## src/rtl/mips_pkg.sv

```systemverilog
// Shared MIPS front-end definitions: opcode/funct constants, the NOP word,
// the decode FSM state encoding and small instruction-class helpers used by
// both the hazard detector and the redirect logic.
package mips_pkg;

  // Primary opcodes (instr[31:26]).
  localparam logic [5:0] OP_RTYPE = 6'h00;
  localparam logic [5:0] OP_J     = 6'h02;
  localparam logic [5:0] OP_JAL   = 6'h03;
  localparam logic [5:0] OP_BEQ   = 6'h04;
  localparam logic [5:0] OP_BNE   = 6'h05;
  localparam logic [5:0] OP_SW    = 6'h2B;

  // R-type function codes (instr[5:0]).
  localparam logic [5:0] FN_JR = 6'h08;

  // Canonical bubble word (sll $0,$0,0).
  localparam logic [31:0] NOP = 32'h0000_0000;

  // Decode FSM state.
  typedef enum logic {
    ST_RUN,
    ST_STALL
  } state_e;

  // Instruction classes that matter to the front end.
  typedef enum logic [2:0] {
    ClOther,
    ClRtype,
    ClBeq,
    ClBne,
    ClJ,
    ClJal,
    ClJr
  } instr_class_e;

  function automatic instr_class_e decode_class(input logic [31:0] instr);
    instr_class_e cls;
    cls = ClOther;
    case (instr[31:26])
      OP_RTYPE: cls = (instr[5:0] == FN_JR) ? ClJr : ClRtype;
      OP_BEQ:   cls = ClBeq;
      OP_BNE:   cls = ClBne;
      OP_J:     cls = ClJ;
      OP_JAL:   cls = ClJal;
      default:  cls = ClOther;
    endcase
    return cls;
  endfunction

  // Every class reads rs except the absolute jumps.
  function automatic logic uses_rs(input instr_class_e cls);
    return !(cls == ClJ || cls == ClJal);
  endfunction

  // rt is a source for R-type ALU ops, the two compares and stores.
  function automatic logic uses_rt(input instr_class_e cls, input logic [5:0] opcode);
    return (cls == ClRtype) || (cls == ClBeq) || (cls == ClBne) || (opcode == OP_SW);
  endfunction

  // Instructions whose operands are consumed in decode.
  function automatic logic resolves_in_id(input instr_class_e cls);
    return (cls == ClBeq) || (cls == ClBne) || (cls == ClJr);
  endfunction

endpackage

```

## src/rtl/hazard_detect.sv

```systemverilog
// Combinational hazard detector for the decode stage.
//   instr_i          : instruction held in IF/ID
//   idex_mem_read_i  : instruction in EX is a load
//   idex_reg_write_i : instruction in EX writes a register
//   idex_dest_reg_i  : destination register of the instruction in EX
//   hazard_o         : decode must stall this cycle
//   depth_o          : total number of stall cycles required (1 or 2)
module hazard_detect
  import mips_pkg::*;
(
  input  logic [31:0] instr_i,
  input  logic        idex_mem_read_i,
  input  logic        idex_reg_write_i,
  input  logic [4:0]  idex_dest_reg_i,
  output logic        hazard_o,
  output logic [1:0]  depth_o
);

  instr_class_e cls;
  logic [4:0]   rs;
  logic [4:0]   rt;
  logic         dest_live;
  logic         rs_match;
  logic         rt_match;
  logic         load_use;
  logic         branch_hz;
  logic         unused_instr_bits;

  assign cls = decode_class(instr_i);
  assign rs  = instr_i[25:21];
  assign rt  = instr_i[20:16];

  // Immediate/shamt bits never influence hazards.
  assign unused_instr_bits = ^instr_i[15:6];

  always_comb begin
    // $0 is never a real producer.
    dest_live = (idex_dest_reg_i != 5'd0);
    rs_match  = uses_rs(cls) && (rs == idex_dest_reg_i);
    rt_match  = uses_rt(cls, instr_i[31:26]) && (rt == idex_dest_reg_i);

    load_use  = idex_mem_read_i && dest_live && (rs_match || rt_match);
    branch_hz = resolves_in_id(cls) && idex_reg_write_i && dest_live &&
                (rs_match || rt_match);

    hazard_o = load_use || branch_hz;
    // A branch waiting on a load needs the value past MEM: two cycles.
    depth_o  = (branch_hz && idex_mem_read_i) ? 2'd2 : 2'd1;
  end

endmodule

```

## src/rtl/id_fetch_control.sv

```systemverilog
// Decode-side front-end control. Holds the IF/ID pipeline register, resolves
// branches and jumps in decode, stalls on load-use and branch-operand hazards
// and drives the fetch PC controls.
//   Clk, Reset         : clock and synchronous active-high reset
//   Instruction        : fetched instruction for the current PC
//   PCPlus4_in         : PC+4 of that instruction
//   RsData / RtData    : register-file reads of IF/ID rs / rt
//   IDEX_MemRead       : EX instruction is a load
//   IDEX_RegWrite      : EX instruction writes a register
//   IDEX_DestReg       : EX destination register
//   PCWrite            : fetch PC update enable
//   PCSrc              : 1 selects PC_target in fetch, 0 selects PC+4
//   PC_target          : redirect address (0 when not redirecting)
//   IFID_Instruction   : registered instruction presented to decode
//   IFID_PCPlus4       : registered PC+4 presented to decode
//   Bubble             : zero all ID/EX control this cycle
module id_fetch_control
  import mips_pkg::*;
#(
  parameter logic [31:0] NOP_WORD = NOP
) (
  input  logic        Clk,
  input  logic        Reset,
  input  logic [31:0] Instruction,
  input  logic [31:0] PCPlus4_in,
  input  logic [31:0] RsData,
  input  logic [31:0] RtData,
  input  logic        IDEX_MemRead,
  input  logic        IDEX_RegWrite,
  input  logic [4:0]  IDEX_DestReg,
  output logic        PCWrite,
  output logic        PCSrc,
  output logic [31:0] PC_target,
  output logic [31:0] IFID_Instruction,
  output logic [31:0] IFID_PCPlus4,
  output logic        Bubble
);

  state_e       state_q, state_d;
  logic [1:0]   stall_cnt_q, stall_cnt_d;
  logic [31:0]  ifid_instr_q, ifid_instr_d;
  logic [31:0]  ifid_pc4_q, ifid_pc4_d;

  logic         hazard;
  logic [1:0]   depth;
  instr_class_e cls;
  logic [31:0]  br_off;
  logic [31:0]  br_tgt;
  logic [31:0]  jmp_tgt;
  logic         taken;
  logic [31:0]  redirect_tgt;

  hazard_detect u_hazard_detect (
    .instr_i          (ifid_instr_q),
    .idex_mem_read_i  (IDEX_MemRead),
    .idex_reg_write_i (IDEX_RegWrite),
    .idex_dest_reg_i  (IDEX_DestReg),
    .hazard_o         (hazard),
    .depth_o          (depth)
  );

  assign IFID_Instruction = ifid_instr_q;
  assign IFID_PCPlus4     = ifid_pc4_q;

  // Redirect resolution from the IF/ID contents and same-cycle operands.
  always_comb begin
    cls     = decode_class(ifid_instr_q);
    br_off  = {{14{ifid_instr_q[15]}}, ifid_instr_q[15:0], 2'b00};
    br_tgt  = ifid_pc4_q + br_off;
    jmp_tgt = {ifid_pc4_q[31:28], ifid_instr_q[25:0], 2'b00};

    taken        = 1'b0;
    redirect_tgt = 32'd0;
    case (cls)
      ClBeq: begin
        taken        = (RsData == RtData);
        redirect_tgt = br_tgt;
      end
      ClBne: begin
        taken        = (RsData != RtData);
        redirect_tgt = br_tgt;
      end
      ClJ, ClJal: begin
        taken        = 1'b1;
        redirect_tgt = jmp_tgt;
      end
      ClJr: begin
        taken        = 1'b1;
        redirect_tgt = RsData;
      end
      default: begin
        taken        = 1'b0;
        redirect_tgt = 32'd0;
      end
    endcase
  end

  // Next-state and fetch-control outputs.
  always_comb begin
    state_d      = state_q;
    stall_cnt_d  = stall_cnt_q;
    ifid_instr_d = ifid_instr_q;
    ifid_pc4_d   = ifid_pc4_q;
    PCWrite      = 1'b1;
    PCSrc        = 1'b0;
    PC_target    = 32'd0;
    Bubble       = 1'b0;

    case (state_q)
      ST_RUN: begin
        if (hazard) begin
          PCWrite = 1'b0;
          Bubble  = 1'b1;
          // The detect cycle is itself the first stall cycle, so the counter
          // is loaded with the depth already decremented once.
          stall_cnt_d = depth - 2'd1;
          state_d     = (depth > 2'd1) ? ST_STALL : ST_RUN;
        end else if (taken) begin
          PCSrc        = 1'b1;
          PC_target    = redirect_tgt;
          // Squash the wrong-path instruction fetched alongside the branch.
          ifid_instr_d = NOP_WORD;
          ifid_pc4_d   = PCPlus4_in;
        end else begin
          ifid_instr_d = Instruction;
          ifid_pc4_d   = PCPlus4_in;
        end
      end
      ST_STALL: begin
        PCWrite = 1'b0;
        Bubble  = 1'b1;
        if (stall_cnt_q <= 2'd1) begin
          stall_cnt_d = 2'd0;
          state_d     = ST_RUN;
        end else begin
          stall_cnt_d = stall_cnt_q - 2'd1;
        end
      end
      default: begin
        state_d     = ST_RUN;
        stall_cnt_d = 2'd0;
      end
    endcase

    // Reset overrides any stall or redirect in flight.
    if (Reset) begin
      PCWrite   = 1'b1;
      PCSrc     = 1'b0;
      PC_target = 32'd0;
      Bubble    = 1'b0;
    end
  end

  always_ff @(posedge Clk) begin
    if (Reset) begin
      state_q      <= ST_RUN;
      stall_cnt_q  <= 2'd0;
      ifid_instr_q <= NOP_WORD;
      ifid_pc4_q   <= 32'd0;
    end else begin
      state_q      <= state_d;
      stall_cnt_q  <= stall_cnt_d;
      ifid_instr_q <= ifid_instr_d;
      ifid_pc4_q   <= ifid_pc4_d;
    end
  end

endmodule

```

## config.mk

```make
export PLATFORM = ihp-sg13g2
export DESIGN_NAME = id_fetch_control
export DESIGN_NICKNAME = d
export VERILOG_FILES = /design/src/rtl/mips_pkg.sv /design/src/rtl/hazard_detect.sv /design/src/rtl/id_fetch_control.sv
export SDC_FILE = /design/constraint.sdc
export NUM_CORES = 1
export LEC_CHECK = 0
export BUFFER_PORTS_ARGS = -buffer_cell sg13g2_buf_2
export CAP_MARGIN = 20
export CORE_MARGIN = 35
export CORE_UTILIZATION = 45
export CTS_BUF_LIST = sg13g2_buf_8 sg13g2_buf_16
export DETAILED_ROUTE_END_ITERATION = 7
export GPL_ROUTABILITY_DRIVEN = 0
export PLACE_DENSITY = 0.72
export SLEW_MARGIN = 20
export SYNTH_ARGS = -nofsm -noshare
export SYNTH_HDL_FRONTEND = slang
export SYNTH_SLANG_ARGS = --single-unit
```

## constraint.sdc

```tcl
create_clock -name Clk -period 3.9 [get_ports Clk]
set_input_delay 0.78 -clock Clk [delete_from_list [all_inputs] [get_ports Clk]]
set_output_delay 0.78 -clock Clk [all_outputs]
set_load 0.005 [all_outputs]
```

## ihp-sg13g2_excerpts/config.mk

```make
# From ihp-sg13g2/config.mk (excerpt)
# A value set with ?= is a default, which the design's own settings replace.
export DONT_USE_CELLS += \
sg13g2_lgcp_1 \
sg13g2_sighold \
sg13g2_slgcp_1 \
sg13g2_dfrbp_2
export CORE_MARGIN ?= 17.5
export PLACE_DENSITY ?= 0.65
export MIN_ROUTING_LAYER    ?= Metal2
export MAX_ROUTING_LAYER    ?= Metal5
```

## ihp-sg13g2_excerpts/tech.lef

```lef
# From ihp-sg13g2/lef/sg13g2_tech.lef (excerpt)
LAYER Metal1
  TYPE ROUTING ;
  DIRECTION HORIZONTAL ;
  PITCH 0.42 ;
  WIDTH 0.16 ;
END Metal1
LAYER Metal2
  TYPE ROUTING ;
  DIRECTION VERTICAL ;
  PITCH 0.48 ;
  WIDTH 0.20 ;
END Metal2
LAYER Metal3
  TYPE ROUTING ;
  DIRECTION HORIZONTAL ;
  PITCH 0.42 ;
  WIDTH 0.20 ;
END Metal3
LAYER Metal4
  TYPE ROUTING ;
  DIRECTION VERTICAL ;
  PITCH 0.48 ;
  WIDTH 0.20 ;
END Metal4
LAYER Metal5
  TYPE ROUTING ;
  DIRECTION HORIZONTAL ;
  PITCH 0.42 ;
  WIDTH 0.20 ;
END Metal5
# From ihp-sg13g2/lef/sg13g2_stdcell.lef (excerpt)
SITE CoreSite
  CLASS CORE ;
  SIZE 0.48 BY 3.78 ;
END CoreSite
```

## ihp-sg13g2_excerpts/setRC.tcl

```tcl
# From ihp-sg13g2/setRC.tcl (excerpt)
# kohm/um and pF/um, for estimates until the routed wires are extracted.
set_layer_rc -layer Metal2 -resistance 2.53519E-03 -capacitance 1.69121E-04
set_layer_rc -layer Metal3 -resistance 1.54329E-03 -capacitance 1.82832E-04
set_layer_rc -layer Metal4 -resistance 6.31424E-04 -capacitance 1.66454E-04
set_layer_rc -layer Metal5 -resistance 6.84051E-04 -capacitance 8.57431E-05
set_wire_rc -signal -resistance 2.07259E-03 -capacitance 1.73072E-04
set_wire_rc -clock -resistance 2.48603E-03 -capacitance 1.44812E-04
```

## ihp-sg13g2_excerpts/cells.lib

```liberty
/* Parts of the Liberty data used for synthesis and timing (excerpt, values as in the source).
   Cells: for some kinds of gate, the type with the most total area after synthesis (run 1). It also
   covers part of the worst setup path after layout (run 1). Some of that path's arcs have their
   delay table, in full. Further tables are examples, with their first few index points only. Other
   cells, attributes and tables are omitted. */
/* ihp-sg13g2/lib/sg13g2_stdcell_typ_1p20V_25C.lib */
library (sg13g2_stdcell_typ_1p20V_25C) {
  delay_model : table_lookup;
  capacitive_load_unit (1,pf);
  leakage_power_unit : "1pW";
  time_unit : "1ns";
  voltage_unit : "1V";
  input_threshold_pct_fall : 50;
  input_threshold_pct_rise : 50;
  nom_temperature : 25;
  nom_voltage : 1.2;
  output_threshold_pct_fall : 50;
  output_threshold_pct_rise : 50;
  slew_lower_threshold_pct_fall : 20;
  slew_lower_threshold_pct_rise : 20;
  slew_upper_threshold_pct_fall : 80;
  slew_upper_threshold_pct_rise : 80;
  operating_conditions (sg13g2_stdcell_typ_1p20V_25C) {
    process : 1;
    temperature : 25;
    voltage : 1.2;
  }
  power_lut_template (POWER_7x7ds1) {
    variable_1 : input_transition_time;
    variable_2 : total_output_net_capacitance;
  }
  lu_table_template (TIMING_DELAY_7x7ds1) {
    variable_1 : input_net_transition;
    variable_2 : total_output_net_capacitance;
  }
  power_lut_template (passive_POWER_7x1ds1) {
    variable_1 : input_transition_time;
  }
  cell (sg13g2_a21oi_1) {
    area : 9.072;
    pin (Y) {
      direction : "output";
      function : "!((A1*A2)+B1)";
      timing () {
        related_pin : "A1";
        timing_sense : negative_unate;
        timing_type : combinational;
        cell_fall (TIMING_DELAY_7x7ds1) {
          index_1 ("0.0186, 0.0966, 0.174, 0.3294, 0.6408, 1.263, 2.5074");
          index_2 ("0.001, 0.0234, 0.039, 0.0648, 0.108, 0.18, 0.3");
          values ( \
            "0.0394872, 0.134277, 0.198303, 0.303911, 0.480465, 0.77393, 1.26324", \
            "0.0686326, 0.176287, 0.240891, 0.346468, 0.522885, 0.816986, 1.30587", \
            "0.0868663, 0.213236, 0.281434, 0.38842, 0.564757, 0.85844, 1.34795", \
            "0.112125, 0.271752, 0.351187, 0.467424, 0.647851, 0.941855, 1.43065", \
            "0.147382, 0.359059, 0.459309, 0.598676, 0.801644, 1.10879, 1.59943", \
            "0.194549, 0.483526, 0.615471, 0.796653, 1.04631, 1.40214, 1.92879", \
            "0.256659, 0.649864, 0.832757, 1.07519, 1.40579, 1.85542, 2.48437" \
          );
        }
      }
    }
    pin (A1) {
      direction : "input";
      capacitance : 0.00301392;
    }
    pin (A2) {
      direction : "input";
      capacitance : 0.00304949;
    }
    pin (B1) {
      direction : "input";
      capacitance : 0.00287829;
    }
  }
  cell (sg13g2_dfrbpq_1) {
    area : 48.9888;
    cell_leakage_power : 510.516;
    pin (Q) {
      direction : "output";
      function : "IQ";
    }
    pin (CLK) {
      direction : "input";
      capacitance : 0.00276968;
      internal_power () {
        rise_power (passive_POWER_7x1ds1) {
          index_1 ("0.0186, 0.0966");
          values ( \
            "0.0110468, 0.0106605" \
          );
        }
      }
    }
    pin (D) {
      direction : "input";
      capacitance : 0.00141962;
    }
    pin (RESET_B) {
      direction : "input";
      capacitance : 0.00508666;
    }
    ff (IQ,IQN) {
      clear : "RESET_B'";
      clocked_on : "CLK";
      next_state : "D";
    }
  }
  cell (sg13g2_nand2_1) {
    area : 7.2576;
    cell_leakage_power : 81.2456;
    pin (Y) {
      direction : "output";
      function : "!(A*B)";
      internal_power () {
        related_pin : "B";
        rise_power (POWER_7x7ds1) {
          index_1 ("0.0186, 0.0966");
          index_2 ("0.001, 0.0234, 0.039");
          values ( \
            "0.00191815, 0.00206323, 0.00203896", \
            "0.00176814, 0.00192937, 0.00193448" \
          );
        }
      }
    }
    pin (A) {
      direction : "input";
      capacitance : 0.00288593;
    }
    pin (B) {
      direction : "input";
      capacitance : 0.00297812;
    }
  }
  cell (sg13g2_nand4_1) {
    area : 10.8864;
    pin (Y) {
      direction : "output";
      function : "!(A*B*C*D)";
      timing () {
        related_pin : "C";
        timing_sense : negative_unate;
        timing_type : combinational;
        cell_fall (TIMING_DELAY_7x7ds1) {
          index_1 ("0.0186, 0.0966, 0.174, 0.3294, 0.6408, 1.263, 2.5074");
          index_2 ("0.001, 0.0234, 0.039, 0.0648, 0.108, 0.18, 0.3");
          values ( \
            "0.0791897, 0.257114, 0.379621, 0.581898, 0.920276, 1.48483, 2.42468", \
            "0.10484, 0.287102, 0.410026, 0.612881, 0.951772, 1.51633, 2.45636", \
            "0.122763, 0.31317, 0.436788, 0.639716, 0.978718, 1.5433, 2.48382", \
            "0.149237, 0.359991, 0.487556, 0.692292, 1.03187, 1.59691, 2.53813", \
            "0.184844, 0.43981, 0.57861, 0.793643, 1.13878, 1.70466, 2.64554", \
            "0.231357, 0.56474, 0.728882, 0.968928, 1.3381, 1.91894, 2.86522", \
            "0.305536, 0.750595, 0.96008, 1.24848, 1.67121, 2.30329, 3.28792" \
          );
        }
      }
    }
    pin (A) {
      direction : "input";
      capacitance : 0.00287103;
    }
    pin (B) {
      direction : "input";
      capacitance : 0.00301034;
    }
    pin (C) {
      direction : "input";
      capacitance : 0.00302907;
    }
    pin (D) {
      direction : "input";
      capacitance : 0.00299934;
    }
  }
  cell (sg13g2_or3_1) {
    area : 12.7008;
    pin (X) {
      direction : "output";
      function : "(A+B+C)";
      timing () {
        related_pin : "B";
        timing_sense : positive_unate;
        timing_type : combinational;
        cell_rise (TIMING_DELAY_7x7ds1) {
          index_1 ("0.0186, 0.0966, 0.174, 0.3294, 0.6408, 1.263, 2.5074");
          index_2 ("0.001, 0.0234, 0.039, 0.0648, 0.108, 0.18, 0.3");
          values ( \
            "0.0619402, 0.128653, 0.172164, 0.243598, 0.363272, 0.562185, 0.893444", \
            "0.100845, 0.168181, 0.211721, 0.283231, 0.402853, 0.602032, 0.933461", \
            "0.126526, 0.195142, 0.23864, 0.310164, 0.429851, 0.628781, 0.960133", \
            "0.163857, 0.234807, 0.278529, 0.349822, 0.469597, 0.668609, 0.99984", \
            "0.215214, 0.293916, 0.336869, 0.407926, 0.527219, 0.72569, 1.05838", \
            "0.282335, 0.375686, 0.420568, 0.491051, 0.610327, 0.807465, 1.13818", \
            "0.368748, 0.485311, 0.533065, 0.603755, 0.722969, 0.921257, 1.25198" \
          );
        }
      }
    }
    pin (A) {
      direction : "input";
      capacitance : 0.00259423;
    }
    pin (B) {
      direction : "input";
      capacitance : 0.00252763;
    }
    pin (C) {
      direction : "input";
      capacitance : 0.00240308;
    }
  }
  cell (sg13g2_xnor2_1) {
    area : 14.5152;
    cell_leakage_power : 194.767;
    pin (Y) {
      direction : "output";
      function : "!(A^B)";
    }
    pin (A) {
      direction : "input";
      capacitance : 0.00562179;
    }
    pin (B) {
      direction : "input";
      capacitance : 0.00508831;
    }
  }
}
```

======== Word-level counts from Yosys, hierarchy flattened ========
Cells that the tools add are included.
word-level totals
  logic and storage cells ................. 78
  bits of input ports ..................... 137
  output and inout port bits .............. 99
  bits in registers ....................... 67
operators by class
  equality and inequality tests ........... 17
  reductions and logical operators ........ 23
  bitwise gates (word level) .............. 2
  $lt $le $gt $ge ......................... 2
  add/subtract/negate cells ............... 3
  muxes and demuxes ....................... 27
operators by type and width
  cell                 count
  $mux 32              5
  $pmux 32 s3          1
  $add 32x32->32       1
  $eq 32x32->1         1
  $ne 32x32->1         1
  $pmux 3 s5           1
  $eq 6x2->1 const B   2
  $eq 6x3->1 const B   2
  $mux 1               11
  $eq 5x5->1           2
  $eq 3x3->1 const B   3
  $logic_and 1x1->1    8
  $logic_or 1x1->1     8
  $eq 3x2->1 const B   2
  $eq 6x4->1 const B   1
  $eq 6x6->1 const B   1
  $logic_not 6->1      1
  $mux 2               3
  $pmux 1 s2           3
  $reduce_bool 5->1    1
  $pmux 2 s2           1
  $reduce_or 2->1      2
  $sub 2x1->2 const B  2
  $eq 3x1->1 const B   1
  9 further kinds      10

======== Depth between registers and ports, before layout ========
Gate-level depths: netlist (run 1).
  depth in word-level cells ............... 16
  depth in mapped cells ................... 13
  mapped depth without buffers ............ 8

======== Modules after synthesis ========
Synthesis (run 1) repeated with hierarchy kept, for this count alone.
unflattened totals
  cells, all modules ...................... 688
  area total of the unflattened synthesis .. 9516.3 µm²
modules (own cells, without submodules)
  module            times used  cells each  seq. area each (µm²)  area each (µm²)
  id_fetch_control  1           646         3282.2                9066.3
  hazard_detect     1           42          0.0                   450.0

======== Worst setup path after synthesis (run 1) ========
No wires, ideal clock.
  path kind ............................... input -> output
  start ................................... input RsData[29]
  end ..................................... output PC_target[18]
  stages .................................. 10
  path slack .............................. 1.185 ns
  data required time ...................... 3.120 ns
  arrival time ............................ 1.935 ns
  cells stage by stage .................... xnor2_1 > nand4_1 > nor4_1 > a21oi_1 > nor4_1 > or3_1 > buf_4 > buf_8 > nor2_1 > a21o_1
on the way
  longest elaborated chain between the ends .. 6
ends and longest elaborated chain
  what                                                 RTL line                                        source
  from (decl)                                          id_fetch_control.sv:26                          input logic [31:0] RsData,
  $eq 32x32->1 / $ne 32x32->1 (equally long branches)  id_fetch_control.sv:76, id_fetch_control.sv:80
  $pmux 1 s3 (*)                                       id_fetch_control.sv:74                          case (cls)
  $mux 32 (*)                                          id_fetch_control.sv:118                         end else if (taken) begin
  $mux 32 (*)                                          id_fetch_control.sv:111                         if (hazard) begin
  $mux 32 (*)                                          id_fetch_control.sv:109                         case (state_q)
  $mux 32 (*)                                          id_fetch_control.sv:146                         if (Reset) begin
  to (decl)                                            id_fetch_control.sv:33                          output logic [31:0] PC_target,
Mark *: on every way between the ends. The rest lies on a longest branch, timed or not.

======== Worst setup path after layout (run 1) ========
  start ................................... input RsData[11]
  end ..................................... output PC_target[18]
Same word-level chain as after synthesis.

======== The excerpt's cells in the synthesized netlist (run 1) ========
cells by type
  cell type         count  area of all instances (µm²)
  dfrbpq_1          67     3282.2
  nand2_1           148    1074.1
  xnor2_1           57     827.4
  a21oi_1           74     671.3
  nand4_1           15     163.3
  or3_1             7      88.9
  other types (29)  460    4536.3
  total             828    10643.5

======== Cell delays on the worst setup path of the routed design (run 1) ========
Extracted parasitics: loads include the wires, and delays are computed at the effective capacitance, not at the whole load.
launch
  path kind ............................... input -> output
  arrival at the input port ............... 0.7800 ns
arcs
  cell type  pins     edge in and out  wire delay to the input (ns)  input transition (ns)  output load (pF)  cell delay (ns)  output arrival (ns)
  buf_2      A to X   fall to fall     0.0001                        0.0002                 0.0100            0.0645           0.8446
  xnor2_1    A to Y   fall to rise     0.0001                        0.0272                 0.0213            0.1774           1.0221
  nand4_1    C to Y   rise to fall     0.0005                        0.1987                 0.0044            0.1560           1.1787
  nor4_1     B to Y   fall to rise     0.0000                        0.0981                 0.0117            0.2639           1.4427
  a21oi_1    A1 to Y  rise to fall     0.0002                        0.2527                 0.0039            0.1183           1.5612
  nor4_1     A to Y   fall to rise     0.0000                        0.0810                 0.0124            0.2726           1.8338
  or3_1      B to X   rise to rise     0.0002                        0.2644                 0.0301            0.2369           2.0708
  buf_1      A to X   rise to rise     0.0001                        0.1290                 0.0321            0.1824           2.2533
  buf_1      A to X   rise to rise     0.0006                        0.1369                 0.0247            0.1638           2.4177
  nor2_1     A to Y   rise to fall     0.0003                        0.1073                 0.0032            0.0609           2.4788
  a21o_1     B1 to X  fall to fall     0.0000                        0.0376                 0.0058            0.1118           2.5906
  buf_2      A to X   fall to fall     0.0001                        0.0346                 0.0104            0.0812           2.6719
end of the path
  arrival time ............................ 2.6720 ns
  data required time ...................... 3.1200 ns
  path slack .............................. 0.4480 ns

==> results of run 1 <==
worst reg2reg max path: cells and delay by family (launching register included):
family / cells / stage delay (ns)
buffers and inverters: 4 / 0.81
AOI/OAI and AO/OA: 3 / 0.42
DFF: 1 / 0.23
and+or+nand+nor: 4 / 0.72
layout make-up:
cell class	instances	area share [%]
inverters	55	2.205
clock inverters	13	0.5181
flip-flops and latches	67	24.03
repair buffers	302	19.17
tie cells	67	3.561
multi-input cells	619	45.02
clock buffers	17	5.487
worst min path at each step:
| stage | start | to | cells past startpoint |
|---|---|---|---|
| floorplan | stall_cnt_q[1] | stall_cnt_q[1] | 2 |
| global placement | stall_cnt_q[1] | stall_cnt_q[1] | 2 |
| detailed placement | stall_cnt_q[1] | stall_cnt_q[1] | 2 |
| CTS | stall_cnt_q[1] | stall_cnt_q[1] | 2 |
| global route | stall_cnt_q[1] | stall_cnt_q[1] | 2 |
| finish | stall_cnt_q[1] | stall_cnt_q[1] | 2 |
logic make-up (layout without fill, tap and decap cells):
| group | count (synthesis) | in the layout | share of synthesized area [%] |
|---|---|---|---|
| muxes | 8 | 8 | 1.364 |
| and+or+nand+nor | 327 | 327 | 26.56 |
| DFF | 67 | 67 | 30.84 |
| xor gates and xnor gates | 73 | 73 | 9.955 |
| other | 1 | 67 | 0.06819 |
| buffers and inverters | 141 | 387 | 11.34 |
| AOI/OAI and AO/OA | 211 | 211 | 19.88 |
registers in the layout, indices dropped and copies added, names as in the netlist:
name,cells
state_q,1
stall_cnt_q,2
IFID_Instruction,32
IFID_PCPlus4,32
power by group through the flow:
stage	logic, mW	clock network (mW)	registers, mW
4_1_cts	0.336	0.900	1.03
5_1_grt	0.370	0.932	1.03
3_5_place_dp	0.334	0	1.04
2_1_floorplan	0.223	0	1.01
6_report	0.337	0.886	1.03
3_3_place_gp	0.330	0	1.03
per-layer routing:
layer | share of wire [%] | up-vias
Metal1 | - | 3411
Metal2 | 51 | 3048
Metal3 | 45 | 218
Metal4 | 3.9 | 0
Metal5 | 0 | -
placed cells by master, fill, tap and decap left out, types with 9 or more instances in the layout:
cell | netlist | routed
sg13g2_nand2b_1 | 10 | 10
sg13g2_buf_2 | 18 | 235
sg13g2_nor2_1 | 35 | 35
sg13g2_nand3_1 | 20 | 20
sg13g2_dfrbpq_1 | 67 | 67
sg13g2_xor2_1 | 16 | 16
sg13g2_a21o_1 | 13 | 13
sg13g2_tiehi | 1 | 67
sg13g2_nand4_1 | 15 | 15
sg13g2_xnor2_1 | 57 | 57
sg13g2_inv_1 | 54 | 67
sg13g2_and2_1 | 9 | 9
sg13g2_o21ai_1 | 68 | 68
sg13g2_nor4_1 | 14 | 14
sg13g2_a21oi_1 | 74 | 74
sg13g2_buf_16 | 0 | 16
sg13g2_nand2_1 | 148 | 148
sg13g2_or2_1 | 18 | 18
sg13g2_nor3_1 | 24 | 24
sg13g2_a22oi_1 | 41 | 41
sg13g2_buf_1 | 40 | 67
sg13g2_a221oi_1 | 14 | 14
stage by stage:
step | hold slack [ns] | instance area [sq um] | setup WS (ns)
after global routing | 0.2976 | 13660 | 0.3163
after CTS | 0.2818 | 13660 | 0.5242
final | 0.2827 | 13660 | 0.4480
after detailed placement | 0.2742 | 12840 | 0.5353
after global placement | 0.2659 | 12840 | 0.5897
after floorplan | 0.2536 | 11120 | 1.185
==> results summary, run 1 <==
The required time of the critical path came out at 3.12 ns. The routed wire length on Metal4 is 1.408 mm. The count of buffers from port buffering is 235. The cell leakage power is 624.7 nW. The share of the synthesized area in the top cell type came out at 30.84%. The initial utilization of the core area, before any placement, comes to 47.01%.

Of the available clock period, the critical path in the final layout requires 88.51%. The number of max-fanout violations in the final report is 1. The combined area of the multi-input logic cells is 6149 sq um. In this run the worst setup path begins at RsData[11]. The overall overflow remaining after global route is 0. The layer flagged by global routing as most heavily used is Metal2.

STA classifies the critical path endpoint as a primary output. The initialized floorplan defines 39 standard-cell rows. The number of levels the H-tree was split into is 4. Global routing consumed, on the Metal3 layer, 14.95% of the routing resources.

Across the run, the number of max-cap violations was 0. Cells fill 60.31% of the core in the end. The initial antenna violation count came out at 0. The residual DRC count is 0. The number of antenna-violating nets in the routed design came out at 0.

In the post-synthesis netlist, the cell with the most instances is sg13g2_nand2_1. The startpoint identified for the worst register-to-register timing path is IFID_Instruction[4]. The number of hold violations in the final report came out at 0.

The number of antenna diodes in the final layout is 0. The wire length on Metal2 is 18.20 mm. Detailed placement ended at an HPWL of 30.61 mm. The end point of the critical path is PC_target[18]. The internal power of the cells came out at 1.755 mW. The CTS sink count is 67. The sequential share of power came out at 45.7%.

The buffer depth of the longest clock path came out at 2. The portion of the post-synthesis area used by sequential elements came out at 30.84%. The critical path is of the in2out type. In the post-synthesis netlist, the biggest area contributors are sg13g2_dfrbpq_1 31%, sg13g2_nand2_1 10%, sg13g2_xnor2_1 7.8%, sg13g2_a21oi_1 6.3%, sg13g2_o21ai_1 5.8%. The Yosys warning count came out at 1. The largest net degree at the start of global routing is 17. The delay of the slowest cell on the worst path is 0.27 ns.

The class of the worst hold path is reg2reg. The highest achievable clock rate came out at 289.7 MHz. The cell depth of the worst flop-to-flop path is 11. Ranked by instance count, the synthesized netlist is headed by 148 x sg13g2_nand2_1, 74 x sg13g2_a21oi_1, 68 x sg13g2_o21ai_1. The clock network accounts for 39.4% of the total power. The slowest cell on the critical path is sg13g2_nor4_1. The area of the mapped netlist came out at 10650 sq um.

The Metal3 wirelength from detailed routing is 16.11 mm. The width of the chip is 223.8 um. The worst reg-to-reg setup slack came out at 1.58 ns. The average via count per standard cell came out at 5.857.

The number of hold buffers added after cts came out at 0. The clock insertion delay at the later pin of the skew report came out at 0.30 ns. The power density of the placed cells came out at 164.8 nW/um^2. The family with the most delay on the worst path is simple AND/OR/NAND/NOR gates. The arrival time at the worst endpoint is 2.67 ns. The tree is rooted in a sg13g2_buf_8.

The number of tapcells came out at 0. The critical register-to-register path endpoint is IFID_Instruction[1]. The core region is 22640 sq um.

The power dissipated by switching net loads came out at 495.3 uW. The overall routing resource usage came out at 9.059%. The final reports fail on max-fanout violations.

The layout overhead on the synthesized area is 28.29%. Global routing used 21.79% of the available Metal2 tracks. The number of buffer and inverter stages on the critical path came out at 4. The count of endpoints failing setup in the final report is 0. The logic gate share of total power is 15.0%. The average instance in the mapped netlist occupies 12.86 sq um. The synthesized design spends more area on one cell type than any other, namely sg13g2_dfrbpq_1. The number of global-route vias before repair came to 6514. The biggest fanout along the worst timing path came out at 7. The clock-pin transition on the worst setup and hold timing paths is 0.03 ns. The flow ran to the end, but the final reports show violations. The routed via count is 6677. The count of cells in the finished layout, fillers not included, comes to 1140. The detailed router's first-iteration violation count came out at 414. The floorplan step set the die height to 223.8 um. The switching share of power is 22.01%.

Traced cell by cell, the critical path runs through buf_2 -> xnor2_1 -> nand4_1 -> nor4_1 -> a21oi_1 -> nor4_1 -> or3_1 -> buf_1 -> buf_1 -> nor2_1 -> a21o_1 -> buf_2. Among all flip-flop cells after synthesis, the most frequent one is sg13g2_dfrbpq_1. After layout, the design draws a total of 2.251 mW. The number of placed instances, taps included is 1110. The global-route wire length before repair came out at 50.55 mm. For this run, the post-layout net count is 1266.

Setup repair after global routing left no endpoint under its margin. The unique cell type count in the Yosys netlist came out at 35. The gate count after technology mapping is 828. The count of TritonRoute iterations in the first routing pass is 5. The maximum VDD drop is 6.282 mV. The average wire per cell in the routed design came out at 31.33 um. The routed design has 35.72 mm of wire. The number of setup buffers added after CTS is 0. The count of filler cells inserted in the layout is 1320. For the pin with the worst max-slew slack, the measured transition is 0.4440 ns. The worst clock skew came out at 0.009866 ns. The relative max-transition margin came out at 82.29%. The floorplan step defined a die boundary enclosing 50090 sq um. The register bit count reported by yosys came out at 67.

The number of top-level design ports came out at 236. The clock period could shrink to 3.452 ns. Setup total negative slack on the finished layout was measured at 0 ns. The sequential cells in the finished layout cover a total of 3282 sq um. STA classifies the critical path startpoint as an input port. The fraction of layout cells with a size suffix above 1 is 22.63%. Once the clock tree was built, the resizer swapped 0 gates to a different size. The depth of the critical timing path with buffers and inverters included came out at 12.

The clock tree from TritonCTS is done. The number of pins exceeding their max-slew limit in the final report was 0. The number of buffers added by the clock tree synthesis step came out at 17. In the global route stage, Metal4 resource usage came out at 0.1772%.
(Power assumes the default switching activity.)
==> inputs of run 2 (changes only) <==
--- a/config.mk
+++ b/config.mk
@@ -5,6 +5,7 @@
 export SDC_FILE = /design/constraint.sdc
 export NUM_CORES = 1
 export LEC_CHECK = 0
+export ABC_AREA = 1
 export BUFFER_PORTS_ARGS = -buffer_cell sg13g2_buf_2
 export CAP_MARGIN = 20
 export CORE_MARGIN = 35
@@ -12,7 +13,8 @@
 export CTS_BUF_LIST = sg13g2_buf_8 sg13g2_buf_16
 export DETAILED_ROUTE_END_ITERATION = 7
 export GPL_ROUTABILITY_DRIVEN = 0
-export PLACE_DENSITY = 0.72
+export MAX_ROUTING_LAYER = Metal4
+export PLACE_DENSITY = 0.74
 export SLEW_MARGIN = 20
 export SYNTH_ARGS = -nofsm -noshare
 export SYNTH_HDL_FRONTEND = slang
==> constraint.sdc (replaced) <==
create_clock -name Clk -period 3.8 [get_ports Clk]
set_input_delay 0.76 -clock Clk [delete_from_list [all_inputs] [get_ports Clk]]
set_output_delay 0.76 -clock Clk [all_outputs]
set_load 0.005 [all_outputs]
==> run 2 against run 1 <==
The flow still finishes with violations (max-fanout violations); highest routed layer unchanged; global-route usage grew 3.6 points; total power grew 2.4%; critical path type is now reg2out; non-clock buffer count shrank 19; final area shrank 7.0%; sequential cell count is the same; via count shrank 9.7%; critical path depth grew 12; combinational power grew 1%; largest cell class unchanged; sequential share of layout area grew 1.8 points; largest power group unchanged; first-iteration DRC count shrank 15%.
==> results summary, run 2 <==
After synthesis, the cell types taking the most area are sg13g2_dfrbpq_1 35%, sg13g2_a21oi_1 9.7%, sg13g2_a22oi_1 7.6%, sg13g2_nor2_1 6.3%, sg13g2_xor2_1 5.8%. The commonest cells after synthesis are 99 x sg13g2_a21oi_1, 88 x sg13g2_inv_1, 80 x sg13g2_nor2_1. Summing all non-filler instances in the final layout gives an area of 12710 sq um. The Metal3 wirelength from detailed routing is 14.89 mm.

The classification of the worst setup path is reg2out. The wire length on Metal2 is 16.72 mm. The effective utilization at floorplan is 46.28%. After floorplanning, the core was sized to cover 20070 sq um. The layout overhead on the synthesized area is 36.78%.

The kind of end point of the critical path is a primary output. Across the routed clock network, the largest skew measured is 0.006528 ns. The width of the chip came out at 213.7 um. The flow ran to the end, but the final reports show violations. Once detailed placement completed, the half-perimeter wirelength came to 27.49 mm. The number of hold buffers added after cts is 0.

The count of cells resized by post-cts repair is 0. Summed over all layers, the global routing overflow is 0. The overall routing resource usage came out at 12.64%. The clock-pin transition on the worst setup and hold timing paths is 0.03 ns. Fill cells in the final layout number 1132.

The biggest fanout along the worst timing path came out at 6. The number of pins exceeding their max-slew limit in the final report is 0. TritonCTS built the clock tree.

The count of buffers from port buffering came out at 235. The overall die height is 213.7 um. The count of TritonRoute iterations in the first routing pass is 5. The unique cell type count in the Yosys netlist came out at 27. The first global-routing pass estimated 45.21 mm of wire. The pin slew with the least headroom to its limit is 0.3895 ns. The flip-flop cell with the highest count after synthesis is sg13g2_dfrbpq_1. The count of nets after finishing is 1196. In the layout the commonest cells are 236 x sg13g2_buf_2, 101 x sg13g2_inv_1, 99 x sg13g2_a21oi_1, 80 x sg13g2_nor2_1.

The post-CTS setup-driven buffer insertion count came out at 0. The internal power of the cells is 1.794 mW. The final wirelength is 32.39 mm. The checks that failed: max-fanout violations. The share of the synthesized area in the top cell type came out at 35.34%. In this run the static leakage power is 527.0 nW. The routed via count is 6029.

The gate count after technology mapping came out at 729. The ratio of final minimum period to clock period came out at 91.84%. The antenna diode count is 0. The longest clock path from root to sink contains 2 buffers. The CTS sink count came out at 67. IR analysis of the VDD net gives a maximum drop of 3.621 mV. Setup repair after global routing left no endpoint under its margin. The arrival time at the worst endpoint came out at 2.73 ns. The tree is rooted in a sg13g2_buf_8.

The cell with the most instances after synthesis is sg13g2_a21oi_1. The die covers 45660 sq um. Summed over all failing endpoints, the final setup total negative slack is 0 ns. STA classifies the critical path startpoint as a flop.

Of the total power, the clock network draws 39.7%. The required time of the critical path is 3.04 ns. The average via count per standard cell is 5.635. Counting flops and latches in the post-synthesis netlist gives 67. The number of levels the H-tree was split into came out at 4. During I/O placement, the number of pins put on the boundary was 236. The fraction of layout cells with a size suffix above 1 is 25.70%. The average wire per cell in the routed design came out at 30.27 um.

Once detail routing completed, the nets flagged for antenna violations numbered 0. The initial antenna violation count came out at 0. In this run, flip-flops and latches consume 45.4% of the power. Summing all placed instances gives a cell area of 11890 sq um. The number of global-route vias before repair came out at 5861. The routed wire length on Metal4 came out at 780 um. The detailed router's first-iteration violation count came out at 352.

The relative max-transition margin is 84.47%. The number of max-fanout violations in the final report is 1. Across the run, the number of max-cap violations was 0. The largest net degree at the start of global routing is 17. The worst hold path belongs to the class reg2reg. The Yosys warning count is 1. The power density of the placed cells is 181.4 nW/um^2.

The library cell used most frequently in the layout, excluding fill and tap cells, is sg13g2_buf_2. Averaged over all synthesized cells, the footprint is 12.74 sq um. Based on the critical path, the design can be clocked at up to 286.5 MHz. The number of buffers added by the clock tree synthesis step is 17. The standard-cell row count is 37. The biggest area contributor in the post-synthesis netlist is sg13g2_dfrbpq_1. The count of endpoints failing setup in the final report is 0. The flow inserted 0 tap cells.

The area of the mapped netlist came out at 9290 sq um. After detailed routing, the number of remaining DRC violations is 0. For the finished layout, the period the worst path requires is 3.490 ns. The logic gate share of total power came out at 14.8%. The later pin in the worst-skew pair is clocked with a latency of 0.30 ns. Summing the sequential cell areas from Yosys gives 35.34% of the chip area. Summed over all nets, the switching power comes to 510.7 uW. The number of hold violations in the final report was 0. The switching share of power is 22.16%. The completed layout was analyzed and its total power is 2.305 mW.
[run 2: changes by cell type after synthesis, moves of 19 or more]
cell,previous run,this run
sg13g2_nor2_1,35,80
sg13g2_nand3_1,20,39
sg13g2_a21oi_1,74,99
sg13g2_nand2_1,148,59
sg13g2_xor2_1,16,37
sg13g2_a22oi_1,41,65
sg13g2_xnor2_1,57,17
sg13g2_buf_4,23,1
sg13g2_inv_1,54,88
[run 2: logic make-up (layout without fill, tap and decap cells)]
kind of cell | after synthesis | in the layout | synth area share [%]
AND/OR/NAND/NOR | 258 | 258 | 23.81
buffers and inverters | 126 | 401 | 9.084
XOR/XNOR | 54 | 54 | 8.440
flip-flops | 67 | 67 | 35.34
other | 1 | 67 | 0.07815
AO/OA/AOI/OAI | 223 | 223 | 23.24
[run 2: worst paths after layout]
path,start,end,slack [ns],cells after the start
max,IFID_Instruction[0],PC_target[25],0.31,24
min,IFID_PCPlus4[0],IFID_PCPlus4[0],0.31,2
max reg2reg,IFID_Instruction[28],IFID_Instruction[11],1.20,15
min reg2reg,IFID_PCPlus4[0],IFID_PCPlus4[0],0.31,2
[run 2: worst max-delay path, stage by stage, from the launching register on]
cell and delay [ns]:
sg13g2_dfrbpq_1 0.24, sg13g2_nand2_2 0.08, sg13g2_o21ai_1 0.18, sg13g2_nand2_2 0.10, sg13g2_nand2_2 0.04, sg13g2_nand2_2 0.05
sg13g2_nand2_2 0.04, sg13g2_nand3_1 0.12, sg13g2_nand2_2 0.06, sg13g2_nand3_1 0.12, sg13g2_nand2_2 0.06, sg13g2_nand3_1 0.12
sg13g2_nand2_2 0.06, sg13g2_nand3_1 0.12, sg13g2_nand2_2 0.07, sg13g2_nand3_1 0.16, sg13g2_nand2_2 0.07, sg13g2_nand2_1 0.09
sg13g2_inv_1 0.06, sg13g2_a21oi_2 0.07, sg13g2_nand3b_1 0.13, sg13g2_nand3_1 0.06, sg13g2_nand3b_1 0.14, sg13g2_a21oi_1 0.10
sg13g2_buf_2 0.11
[run 2: layer usage]
| layer | GRT usage, % | share of wire, % | vias up |
|---|---|---|---|
| Metal3 | 15.15 | 46 | 156 |
| Metal1 | - | - | 3130 |
| Metal2 | 22.11 | 52 | 2743 |
| Metal4 | 0 | 2.4 | 0 |
| Metal5 | - | 0 | - |
[run 2: stage by stage]
step           hold slack, ns  setup slack (ns)  util, %  std cells
2_1_floorplan          0.2839             1.092        -        795
3_3_place_gp           0.2970            0.6364    59.22       1040
3_5_place_dp           0.2992            0.4795    59.22       1040
4_1_cts                0.3085            0.3164    63.30       1070
5_1_grt                0.3217           0.01059    63.30       1070
6_report               0.3093            0.3101    63.30       1070
[run 2: area by class of cell]
class	count	area, sq um	share of cell area (%)
sequential	67	3282	25.83
clock inverter	13	70.76	0.5569
multi-input combinational	535	5157	40.58
clock buffer	17	749.3	5.897
tie	67	486.3	3.827
timing repair buffer	283	2482	19.53
inverter	88	479.0	3.770
[run 2: power groups by stage]
| stage | logic, mW | registers, mW | clock network (mW) |
|---|---|---|---|
| after CTS | 0.340 | 1.05 | 0.932 |
| after global placement | 0.333 | 1.05 | 0 |
| after floorplan | 0.193 | 1.04 | 0 |
| final | 0.342 | 1.05 | 0.916 |
| after global routing | 0.378 | 1.05 | 0.961 |
| after detailed placement | 0.337 | 1.05 | 0 |
